$ cat src/rtl/multicycle_controller.sv
// Moore-style control FSM for the multicycle RV32I core with a memory-wait watchdog and sticky fault.
// Optional retired-instruction counter enabled by defining CTRL_PERF_CNT_EN.
module multicycle_controller #(
    parameter int MEM_TIMEOUT = 16,
    parameter int CNT_W       = 5
) (
    input  logic        clk,
    input  logic        reset,
    input  logic [6:0]  op,
    input  logic [2:0]  funct3,
    input  logic        funct7b5,
    input  logic        Zero,
    input  logic        LessThanS,
    input  logic        LessThanU,
    input  logic        mem_ready,
    output logic        PCWrite,
    output logic        AdrSrc,
    output logic        MemRead,
    output logic        MemWrite,
    output logic        IRWrite,
    output logic        RegWrite,
    output logic [1:0]  ResultSrc,
    output logic [1:0]  ALUSrcA,
    output logic [1:0]  ALUSrcB,
    output logic [3:0]  ALUControl,
    output logic [2:0]  LoadType,
    output logic        fault,
    output logic [3:0]  state_o,
    output logic [31:0] instret
);

    typedef enum logic [3:0] {
        S_FETCH  = 4'd0,  S_DECODE = 4'd1,  S_MEMADR = 4'd2,  S_MEMRD = 4'd3,
        S_MEMWB  = 4'd4,  S_MEMWR  = 4'd5,  S_EXECR  = 4'd6,  S_EXECI = 4'd7,
        S_ALUWB  = 4'd8,  S_BRANCH = 4'd9,  S_JAL    = 4'd10, S_JALR  = 4'd11,
        S_LUI    = 4'd12, S_AUIPC  = 4'd13, S_FAULT  = 4'd15
    } state_t;

    localparam logic [3:0] ALU_ADD = 4'd0, ALU_SUB = 4'd1, ALU_SLL = 4'd2, ALU_SLT = 4'd3,
                           ALU_SLTU = 4'd4, ALU_XOR = 4'd5, ALU_SRL = 4'd6, ALU_SRA = 4'd7,
                           ALU_OR = 4'd8, ALU_AND = 4'd9;

    localparam bit             LP_WD_EN = (MEM_TIMEOUT != 0);
    localparam logic [CNT_W-1:0] LP_TO  = CNT_W'(MEM_TIMEOUT);

    state_t           r_state, w_next;
    logic [CNT_W-1:0] r_wait;
    logic             r_fault;
    logic             w_mem_st, w_enter_mem, w_timeout, w_take, w_br_ill;
    logic             w_pcw, w_irw, w_rw, w_mr, w_mw;
    logic [3:0]       w_alu_dec;

    assign w_mem_st  = (r_state == S_FETCH) || (r_state == S_MEMRD) || (r_state == S_MEMWR);
    assign w_timeout = LP_WD_EN && (r_wait == LP_TO) && !mem_ready;
    assign w_enter_mem = (w_next != r_state) &&
                         ((w_next == S_FETCH) || (w_next == S_MEMRD) || (w_next == S_MEMWR));
    assign w_br_ill  = (funct3 == 3'b010) || (funct3 == 3'b011);

    always_comb begin
        w_take = 1'b0;
        case (funct3)
            3'b000:  w_take = Zero;
            3'b001:  w_take = !Zero;
            3'b100:  w_take = LessThanS;
            3'b101:  w_take = !LessThanS;
            3'b110:  w_take = LessThanU;
            3'b111:  w_take = !LessThanU;
            default: w_take = 1'b0;
        endcase
    end

    // SUB only exists for register-register ops; I-type funct7b5 is part of the immediate.
    always_comb begin
        w_alu_dec = ALU_ADD;
        case (funct3)
            3'b000: w_alu_dec = (r_state == S_EXECR && funct7b5) ? ALU_SUB : ALU_ADD;
            3'b001: w_alu_dec = ALU_SLL;
            3'b010: w_alu_dec = ALU_SLT;
            3'b011: w_alu_dec = ALU_SLTU;
            3'b100: w_alu_dec = ALU_XOR;
            3'b101: w_alu_dec = funct7b5 ? ALU_SRA : ALU_SRL;
            3'b110: w_alu_dec = ALU_OR;
            3'b111: w_alu_dec = ALU_AND;
            default: w_alu_dec = ALU_ADD;
        endcase
    end

    always_comb begin
        w_next     = r_state;
        w_pcw      = 1'b0;
        w_irw      = 1'b0;
        w_rw       = 1'b0;
        w_mr       = 1'b0;
        w_mw       = 1'b0;
        AdrSrc     = 1'b0;
        ResultSrc  = 2'b00;
        ALUSrcA    = 2'b00;
        ALUSrcB    = 2'b00;
        ALUControl = ALU_ADD;
        LoadType   = 3'b000;
        case (r_state)
            S_FETCH: begin
                w_mr      = 1'b1;
                ALUSrcB   = 2'b10;
                ResultSrc = 2'b10;
                if (mem_ready) begin
                    w_irw  = 1'b1;
                    w_pcw  = 1'b1;
                    w_next = S_DECODE;
                end else if (w_timeout) begin
                    w_next = S_FAULT;
                end
            end
            S_DECODE: begin
                ALUSrcA = 2'b01;
                ALUSrcB = 2'b01;
                case (op)
                    7'b0000011, 7'b0100011: w_next = S_MEMADR;
                    7'b0110011:             w_next = S_EXECR;
                    7'b0010011:             w_next = S_EXECI;
                    7'b1100011:             w_next = S_BRANCH;
                    7'b1101111:             w_next = S_JAL;
                    7'b1100111:             w_next = S_JALR;
                    7'b0110111:             w_next = S_LUI;
                    7'b0010111:             w_next = S_AUIPC;
                    default:                w_next = S_FAULT;
                endcase
            end
            S_MEMADR: begin
                ALUSrcA = 2'b10;
                ALUSrcB = 2'b01;
                w_next  = (op == 7'b0100011) ? S_MEMWR : S_MEMRD;
            end
            S_MEMRD: begin
                w_mr     = 1'b1;
                AdrSrc   = 1'b1;
                LoadType = funct3;
                if (mem_ready)      w_next = S_MEMWB;
                else if (w_timeout) w_next = S_FAULT;
            end
            S_MEMWB: begin
                ResultSrc = 2'b01;
                w_rw      = 1'b1;
                LoadType  = funct3;
                w_next    = S_FETCH;
            end
            S_MEMWR: begin
                w_mw   = 1'b1;
                AdrSrc = 1'b1;
                if (mem_ready)      w_next = S_FETCH;
                else if (w_timeout) w_next = S_FAULT;
            end
            S_EXECR, S_EXECI: begin
                ALUSrcA    = 2'b10;
                ALUSrcB    = (r_state == S_EXECI) ? 2'b01 : 2'b00;
                ALUControl = w_alu_dec;
                w_next     = S_ALUWB;
            end
            S_ALUWB: begin
                w_rw   = 1'b1;
                w_next = S_FETCH;
            end
            S_BRANCH: begin
                ALUSrcA    = 2'b10;
                ALUControl = ALU_SUB;
                w_pcw      = w_take && !w_br_ill;
                w_next     = w_br_ill ? S_FAULT : S_FETCH;
            end
            S_JAL: begin
                ALUSrcA = 2'b01;
                ALUSrcB = 2'b10;
                w_pcw   = 1'b1;
                w_next  = S_ALUWB;
            end
            S_JALR: begin
                ALUSrcA   = 2'b10;
                ALUSrcB   = 2'b01;
                ResultSrc = 2'b10;
                w_pcw     = 1'b1;
                w_rw      = 1'b1;
                w_next    = S_FETCH;
            end
            S_LUI: begin
                ResultSrc = 2'b01;
                w_rw      = 1'b1;
                w_next    = S_FETCH;
            end
            S_AUIPC: begin
                ALUSrcA = 2'b01;
                ALUSrcB = 2'b01;
                w_next  = S_ALUWB;
            end
            S_FAULT: w_next = S_FAULT;
            default: w_next = S_FAULT;
        endcase
    end

    always_ff @(posedge clk or posedge reset) begin
        if (reset) begin
            r_state <= S_FETCH;
            r_wait  <= '0;
            r_fault <= 1'b0;
        end else begin
            r_state <= w_next;
            r_fault <= r_fault | (w_next == S_FAULT);
            if (w_enter_mem)
                r_wait <= '0;
            else if (w_mem_st && !mem_ready)
                r_wait <= r_wait + CNT_W'(1);
        end
    end

    // Strobes are masked by reset so nothing fires while the async reset is held.
    assign PCWrite  = w_pcw & ~reset;
    assign IRWrite  = w_irw & ~reset;
    assign RegWrite = w_rw  & ~reset;
    assign MemRead  = w_mr  & ~reset;
    assign MemWrite = w_mw  & ~reset;
    assign fault    = r_fault;
    assign state_o  = r_state;

`ifdef CTRL_PERF_CNT_EN
    logic [31:0] r_instret;
    always_ff @(posedge clk or posedge reset) begin
        if (reset)
            r_instret <= '0;
        else if (w_next == S_FETCH && r_state != S_FETCH)
            r_instret <= r_instret + 32'd1;
    end
    assign instret = r_instret;
`else
    assign instret = '0;
`endif

endmodule

$ cat config.mk
export PLATFORM = asap7
export DESIGN_NAME = multicycle_controller
export DESIGN_NICKNAME = d
export VERILOG_FILES = /design/src/rtl/multicycle_controller.sv
export SDC_FILE = /design/constraint.sdc
export NUM_CORES = 1
export LEC_CHECK = 0
export ABC_AREA = 1
export BUFFER_PORTS_ARGS = -buffer_cell BUFx4_ASAP7_75t_R
export CAP_MARGIN = 30
export CORE_MARGIN = 1
export CORE_UTILIZATION = 30
export CORNER = WC
export CTS_BUF_LIST = BUFx4_ASAP7_75t_R
export DETAILED_ROUTE_END_ITERATION = 7
export GPL_ROUTABILITY_DRIVEN = 0
export PLACE_DENSITY_LB_ADDON = 0.1
export SLEW_MARGIN = 5
export SYNTH_ARGS = -nofsm -noshare
export SYNTH_HDL_FRONTEND = slang
export SYNTH_SLANG_ARGS = --single-unit
$ cat constraint.sdc
# times in ps, capacitances in fF
create_clock -name clk -period 695 [get_ports clk]
set_clock_uncertainty 10 [all_clocks]
set_input_delay 69.5 -clock clk [delete_from_list [all_inputs] [get_ports clk]]
set_output_delay 69.5 -clock clk [all_outputs]
set_load 10 [all_outputs]
==> metrics.cfg, run 1 <==
[synth]
synth.top_cells.by_area = DFFASRHQNx1, NOR2x1, BUFx2
netlist_area_um2 = 27.7
ys_seq_area_share_pct = 13.7
ys.flop_type = DFFASRHQNx1
synth_cell_types = 35
synth_area_leader_cell = DFFASRHQNx1
yosysWarnings = 1
async_flop_share_pct = 100
synth_area_per_cell_um2 = 0.106
yosys-top-cells-count = NOR2x1, BUFx2, INVx1
synth_top_area_share_pct = 13.7
postSynthCellCount = 260
ys_ff_latch = 10
synth.most_common_cell = NOR2x1

[detailed_routing]
dr.pass1.iters = 2
wl_m4_um = 49
remaining_drc_errors = 0
vias = 2107
final_antenna_net_count = 0
route.m3.wl_um = 257
wl_per_cell_um = 1.56
routed_wl_um = 594
drt_iter0_drc = 48
vias_per_cell = 5.54
wl_m2_um = 256

[setup_path]
crit_fanout = 7
critical_path.startpoint_type = flip-flop
cp_data_required_time_ps = 616
arrival_ps = 538
end_kind = output port
critPathKind = flip-flop to output port
crit_start = state_o[2]
r2r_start = state_o[2]

[clock_network]
clk_latency_ps = 68
htree_levels = 1
cts_hold_buffers = 0
postCtsSetupBuffers = 0
path_clk_slew_ps = 23
cts_sinks = 10
cts_buffers = 3
clockRootBuffer = BUFx4
cts_tree = built
clk_path_buf_depth = 2
postCtsResizedCells = 0

[floorplan]
die_area_um2 = 135
die_w_um = 11.6
rows = 35
core_area_um2 = 90.3
die_h_um = 11.6
initial_core_util_pct = 30.6
ios = 73

[pwr]
static-leakage-power_nw = 461
vdd_drop_max_v = 0.000444
power_density_mw_per_mm2 = 1210
p_int_mw = 0.0206
p_sw_share_pct = 47.0
comb_power_share_pct = 43.9
power.clock.fraction_pct = 28.2
switching_power_mw = 0.0187
power_frac_seq_pct = 27.9

[sta]
tightest_slew_ps = 195
fin_hold_ws_ps = 53.3
finalSetupTns_ps = 0
drv_slew = 0
hold_viol_final = 0
period_share_pct = 88.9
fin_crit_ps = 618
rsz0062_at_grt = no
clock.fmax_mhz = 1620
setup_viol = 0
max-slew-margin-rel_pct = 39.0

[global_route]
grt_pass1_wl_um = 952
grt_pass1_vias = 2032
grt_max_degree = 16
grt_usage_pct = 5.36
grt_overflow = 0

[finish]
layout-drive-gt1-share_pct = 29.7
fill_cells = 499
final_nets = 328
areaGrowthSynthToFinish_pct = 19.2
fin_util_pct = 36.5
antennaDiodeCount = 0

[run_status]
status = finished clean

[placement]
port_buffers = 40
detailed_place_hpwl_um = 524

[hold_path]
min_path_type = input port to async pin

[run]
drv_cap = 0

## placed cells by master (no fill, tap or decap), types with 9 or more instances in the layout
cell,instances
NAND2x1,27
BUFx4,43
AOI21x1,18
OAI21x1,19
INVx1,30
TIEHIx1,10
TIELOx1,32
NOR2x1,35
AND2x2,9
DFFASRHQNx1,10
## worst max-delay path, stage by stage, from the launching register on
cell,delay [ps]
DFFASRHQNx1,162
NAND2x2,78
NOR2x1,48
BUFx2,54
OR5x1,66
BUFx4,60
## cells by family after synthesis
| family | after synthesis | synth area share, % |
|---|---|---|
| and+or+nand+nor | 109 | 40.3 |
| buffers and inverters | 77 | 19.3 |
| AOI/OAI and AO/OA | 57 | 23.5 |
| DFF | 10 | 13.7 |
| xor gates and xnor gates | 5 | 2.95 |
| other | 2 | 0.316 |
## flip-flops by register name, indices dropped and copies added (netlist names)
signal and count:
state_o 4, r_wait 5, fault 1
## power by group through the flow
stage | combinational (mW) | sequential [mW] | clock [mW]
floorplan | 0.0165 | 0.0113 | 0
global placement | 0.0175 | 0.0114 | 0
detailed placement | 0.0174 | 0.0114 | 0
CTS | 0.0174 | 0.0111 | 0.0115
global route | 0.0182 | 0.0111 | 0.0121
finish | 0.0175 | 0.0111 | 0.0112
## through the flow
| step | total power [mW] | instances | setup slack, ps | area (um2) |
|---|---|---|---|---|
| 6_report | 0.0398 | 380 | 77.4 | 33.0 |
| 5_1_grt | 0.0413 | 380 | 61.6 | 33.0 |
| 4_1_cts | 0.0400 | 380 | 76.8 | 33.0 |
| 3_5_place_dp | 0.0288 | 376 | 89.9 | 32.6 |
| 3_3_place_gp | 0.0288 | 376 | 95.2 | 32.6 |
| 2_1_floorplan | 0.0278 | 300 | 149 | 29.4 |
## path summary, 6_finish.rpt
path / to / slack [ps] / depth (start not counted)
setup reg to reg: r_wait[4] / 92 / 12
max in group asynchronous: state_o[0] / 586 / 2
hold reg to reg: fault / 91 / 2
setup / recovery: ALUSrcB[0] / 77 / 5
hold / removal: r_wait[3] / 53 / 2
min in group clk: state_o[0] / 72 / 4
## routing by layer
layer	up-vias	share of wire [%]	GRT usage [%]
M5	0	5.1	1.41
M2	1114	43	13.1
M6	0	0	0
M4	36	8.2	1.92
M3	107	43	9.80
M7	-	0	0
M1	850	-	-
## cell type report
cell class	count	area [um2]	area share [%]
Tie cell	42	1.84	5.57
Multi-Input combinational cell	171	18.4	55.9
Sequential cell	10	3.79	11.5
Clock buffer	3	0.306	0.929
Clock inverter	1	0.0583	0.177
Timing Repair Buffer	42	4.23	12.8
Inverter	41	2.26	6.86
Tap cell	70	2.04	6.19
No activity file was read; power rests on OpenSTA's default activity.
==> run 2: changes to the inputs <==
clock period = 640 ps   (was 695 ps; I/O delays follow)
==> run 2 against run 1 <==
  * Setup slack got worse by 22 ps
  * Sequential cell count did not move
  * Die area did not move
  * Count of clock-buffer cells in the layout did not move
  * Critical path type unchanged
==> metrics.cfg, run 2 (synthesis results as in run 1) <==
[sta]
clock.fmax_mhz = 1710
tightest_slew_ps = 196
fin_crit_ps = 585
setup_viol = 0
finalSetupTns_ps = 0
hold_viol_final = 0
rsz0062_at_grt = no
drv_slew = 0
period_share_pct = 91.4
max-slew-margin-rel_pct = 38.7

[clock_network]
cts_buffers = 3
cts_sinks = 10
cts_hold_buffers = 0
postCtsSetupBuffers = 0
htree_levels = 1
cts_tree = built
clockRootBuffer = BUFx4
clk_path_buf_depth = 2
path_clk_slew_ps = 24
clk_latency_ps = 68
postCtsResizedCells = 0

[finish]
fin_util_pct = 36.6
largest_reg_flops = 5
layout-drive-gt1-share_pct = 29.9
final_nets = 329
areaGrowthSynthToFinish_pct = 19.5
mostFrequentLayoutCells = BUFx4, NOR2x1, TIELOx1
largest_register = r_wait
antennaDiodeCount = 0
fill_cells = 506
final_common_cell = BUFx4

[floorplan]
die_area_um2 = 135
rows = 35
die_w_um = 11.6
initial_core_util_pct = 30.6
die_h_um = 11.6
core_area_um2 = 90.3
ios = 73

[setup_path]
critical_path.startpoint_type = flip-flop
crit_family = flip-flops
end_kind = output port
crit_fanout = 6
cpPeakStageDelay_ps = 150
crit_buf_inv = 3
cpMaxStageDelayCell = DFFASRHQNx1
worstPathCellList = INVx2 > NOR2x1 > NAND2x1 > INVx1 > OR4x1 > BUFx4
critPathKind = flip-flop to output port
cp_data_required_time_ps = 566
arrival_ps = 511

[detailed_routing]
remaining_drc_errors = 0
wl_per_cell_um = 1.53
vias = 2102
vias_per_cell = 5.52
final_antenna_net_count = 0
drt_iter0_drc = 18
routed_wl_um = 583
dr.pass1.iters = 3

[hold_path]
min_path_type = input port to async pin

[global_route]
grt_pass1_wl_um = 950
grt_usage_pct = 5.30
grt_max_degree = 16
grt_overflow = 0
grt_pass1_vias = 2098

[pwr]
static-leakage-power_nw = 465
p_int_mw = 0.0224
power_density_mw_per_mm2 = 1300
p_sw_share_pct = 46.9
vdd_drop_max_v = 0.000623
power.clock.fraction_pct = 28.1
power_frac_seq_pct = 27.9
switching_power_mw = 0.0202
comb_power_share_pct = 44.0

[run]
drv_cap = 0

[run_status]
status = finished clean

[placement]
detailed_place_hpwl_um = 523
port_buffers = 40

## run 2: final timing paths
| check | start | to | slack (ps) | depth (start not counted) |
|---|---|---|---|---|
| max | state_o[3] | ALUSrcA[1] | 55 | 6 |
| min reg2reg | fault | fault | 92 | 2 |
| min | reset | state_o[0] | 47 | 2 |
| min in group clk | op[5] | state_o[0] | 67 | 4 |
| max reg2reg | state_o[3] | r_wait[4] | 66 | 12 |
| max in group asynchronous | reset | state_o[2] | 535 | 2 |
## run 2: worst register-to-register path: stages (launching register included)
cell	delay, ps
DFFASRHQNx1	150
NAND2x2	69
AOI21x1	40
OAI21x1	51
INVx2	25
AND2x2	37
NOR2x2	21
INVx2	20
NOR2x2	24
INVx4	16
AOI21x1	25
NOR2x2	34
AOI21x1	23
## run 2: power by group through the flow
stage / Combinational [mW] / Sequential, mW / Clock (mW)
2_1_floorplan: 0.0179 / 0.0123 / 0
3_3_place_gp: 0.0189 / 0.0123 / 0
3_5_place_dp: 0.0189 / 0.0123 / 0
4_1_cts: 0.0189 / 0.0120 / 0.0125
5_1_grt: 0.0197 / 0.0120 / 0.0129
6_report: 0.0189 / 0.0120 / 0.0121
## run 2: final cells by class
class | count | area [um2] | share of cell area, %
Clock inverter | 1 | 0.0583 | 0.176
Sequential cell | 10 | 3.79 | 11.5
Inverter | 41 | 2.26 | 6.84
Tie cell | 42 | 1.84 | 5.56
Timing Repair Buffer | 43 | 4.32 | 13.1
Tap cell | 70 | 2.04 | 6.18
Clock buffer | 3 | 0.306 | 0.926
Multi-Input combinational cell | 171 | 18.4 | 55.8
## run 2: metrics by stage
step | cell area [um2] | std cells | total power, mW | worst slack (ps) | hold WS, ps
finish | 33.1 | 381 | 0.0431 | 55.1 | 46.8
global route | 33.1 | 381 | 0.0446 | 40.0 | 53.2
detailed placement | 32.7 | 377 | 0.0312 | 67.9 | 92.2
CTS | 33.1 | 381 | 0.0434 | 54.5 | 49.5
global placement | 32.7 | 377 | 0.0312 | 74.3 | 92.6
floorplan | 29.4 | 300 | 0.0302 | 94.3 | 68.6
## run 2: per-layer routing
metal	track usage, %	wire length [um]	part of all wire (%)	vias to the layer above
M7	0	0	0	-
M6	0	0	0	0
M5	1.65	31	5.3	0
M4	2.01	50	8.6	38
M3	10.4	268	46	98
M2	11.8	233	40	1113
M1	-	-	-	853
==> run 3: changes to the inputs <==
ABC_CLOCK_PERIOD_IN_PS = 640   (was default)
CORE_ASPECT_RATIO = 0.6   (was default)
==> run 3 against run 2 <==
  * Non-clock buffer count is 1 higher
  * Count of clock-buffer cells in the layout is the same
  * Critical path depth fell by 1
  * Register-to-register slack worse by 5 ps
  * Largest cell class unchanged
==> metrics.cfg, run 3 (synthesis results as in run 1) <==
[run_status]
status = finished clean

[pwr]
power_density_mw_per_mm2 = 1320
vdd_drop_max_v = 0.000514
static-leakage-power_nw = 467
p_total_mw = 0.0433

[placement]
port_buffers = 40
place_area_um2 = 32.3
detailed_place_hpwl_um = 541

[floorplan]
rows = 27
die_h_um = 9.44
die_area_um2 = 136
initial_core_util_pct = 30.7
core_area_um2 = 90.1
ios = 73
die_w_um = 14.4

[finish]
final_nets = 330
fill_cells = 507
areaGrowthSynthToFinish_pct = 18.1
antennaDiodeCount = 0
fin_util_pct = 36.2
layout-drive-gt1-share_pct = 30.1
largest_register = r_wait
mostFrequentLayoutCells = BUFx4, NOR2x1, TIELOx1
largest_reg_flops = 5
final_common_cell = BUFx4
postLayoutCellArea_um2 = 32.7

[sta]
tightest_slew_ps = 196
hold_viol_final = 0
finalSetupTns_ps = 0
clock.fmax_mhz = 1680
setup_viol = 0
max-slew-margin-rel_pct = 38.9
fin_crit_ps = 596
rsz0062_at_grt = no
fin_hold_ws_ps = 46.2
period_share_pct = 93.1
drv_slew = 0

[detailed_routing]
wl_per_cell_um = 1.66
dr.pass1.iters = 2
drt_iter0_drc = 24
vias = 2139
routed_wl_um = 607
vias_per_cell = 5.84
final_antenna_net_count = 0
remaining_drc_errors = 0

[setup_path]
timing.rr.end = r_wait[0]
crit_fanout = 7
r2r_slack_ps = 61
r2r_start = state_o[2]
end_kind = output port
worstPathCellList = NAND2x2 > NOR2x1 > BUFx2 > OR5x1 > BUFx4
cpPeakStageDelay_ps = 150
cpMaxStageDelayCell = DFFASRHQNx1
crit_buf_inv = 2
cp_data_required_time_ps = 566
critPathKind = flip-flop to output port
arrival_ps = 522
reg2reg_depth = 12
crit_family = simple AND/OR/NAND/NOR gates
critical_path.startpoint_type = flip-flop

[clock_network]
cts_buffers = 3
clockRootBuffer = BUFx4
postCtsResizedCells = 0
postCtsSetupBuffers = 0
cts_sinks = 10
clk_latency_ps = 68
cts_tree = built
clk_path_buf_depth = 2
path_clk_slew_ps = 24
cts_hold_buffers = 0
htree_levels = 1

[hold_path]
min_path_type = input port to async pin

[global_route]
grt_max_degree = 16
grt_overflow = 0
grt_usage_pct = 5.56
grt_pass1_vias = 2035
grt_pass1_wl_um = 974

[run]
drv_cap = 0

-- run 3: cell types whose count changed in the layout (fill, tap and decap cells not counted), sizes merged --
| cell | before | now |
|---|---|---|
| BUF | 46 | 47 |
-- run 3: report_power, final --
part           internal, mW  leakage, nW  switching, mW
combinational       0.00352          432         0.0150
clock               0.00688         5.66        0.00536
sequential           0.0120         29.7              0
total                0.0224          467         0.0204
-- run 3: per-stage QoR --
| step | cells | worst slack [ps] |
|---|---|---|
| finish | 366 | 44.4 |
| CTS | 366 | 39.8 |
| global route | 366 | 25.9 |
| detailed placement | 362 | 57.2 |
| floorplan | 300 | 94.3 |
| global placement | 362 | 68.0 |
-- run 3: layout make-up --
class,instances,area [um2],area share [%]
multi-input combinational,171,18.4,56.5
timing repair buffer,44,4.39,13.4
sequential,10,3.79,11.6
inverter,41,2.26,6.92
tie,42,1.84,5.63
tap,54,1.57,4.82
clock buffer,3,0.306,0.938
clock inverter,1,0.0583,0.179
-- run 3: worst register-to-register path, delay by kind of cell, from the launching register on --
family,cells,stage delay (ps)
AOI/OAI and AO/OA,4,141
and+or+nand+nor,5,190
buffers and inverters,3,60
DFF,1,150
-- run 3: worst max-delay path by stage --
stage	from	endpoint	depth (start not counted)
final	state_o[2]	ALUSrcB[0]	5
after global routing	state_o[2]	ALUSrcB[0]	5
after CTS	state_o[2]	ALUSrcB[0]	5
after detailed placement	state_o[2]	r_wait[0]	12
after global placement	state_o[2]	r_wait[2]	13
after floorplan	state_o[0]	r_wait[0]	13
-- run 3: routing by layer --
layer  global-route usage (%)  up-vias  routed length, um
M3                       8.08      122                216
M7                          0        -                  0
M5                       1.48        0                 27
M1                          -      853                  -
M2                       15.8     1129                301
M4                       1.93       35                 61
M6                          0        0                  0
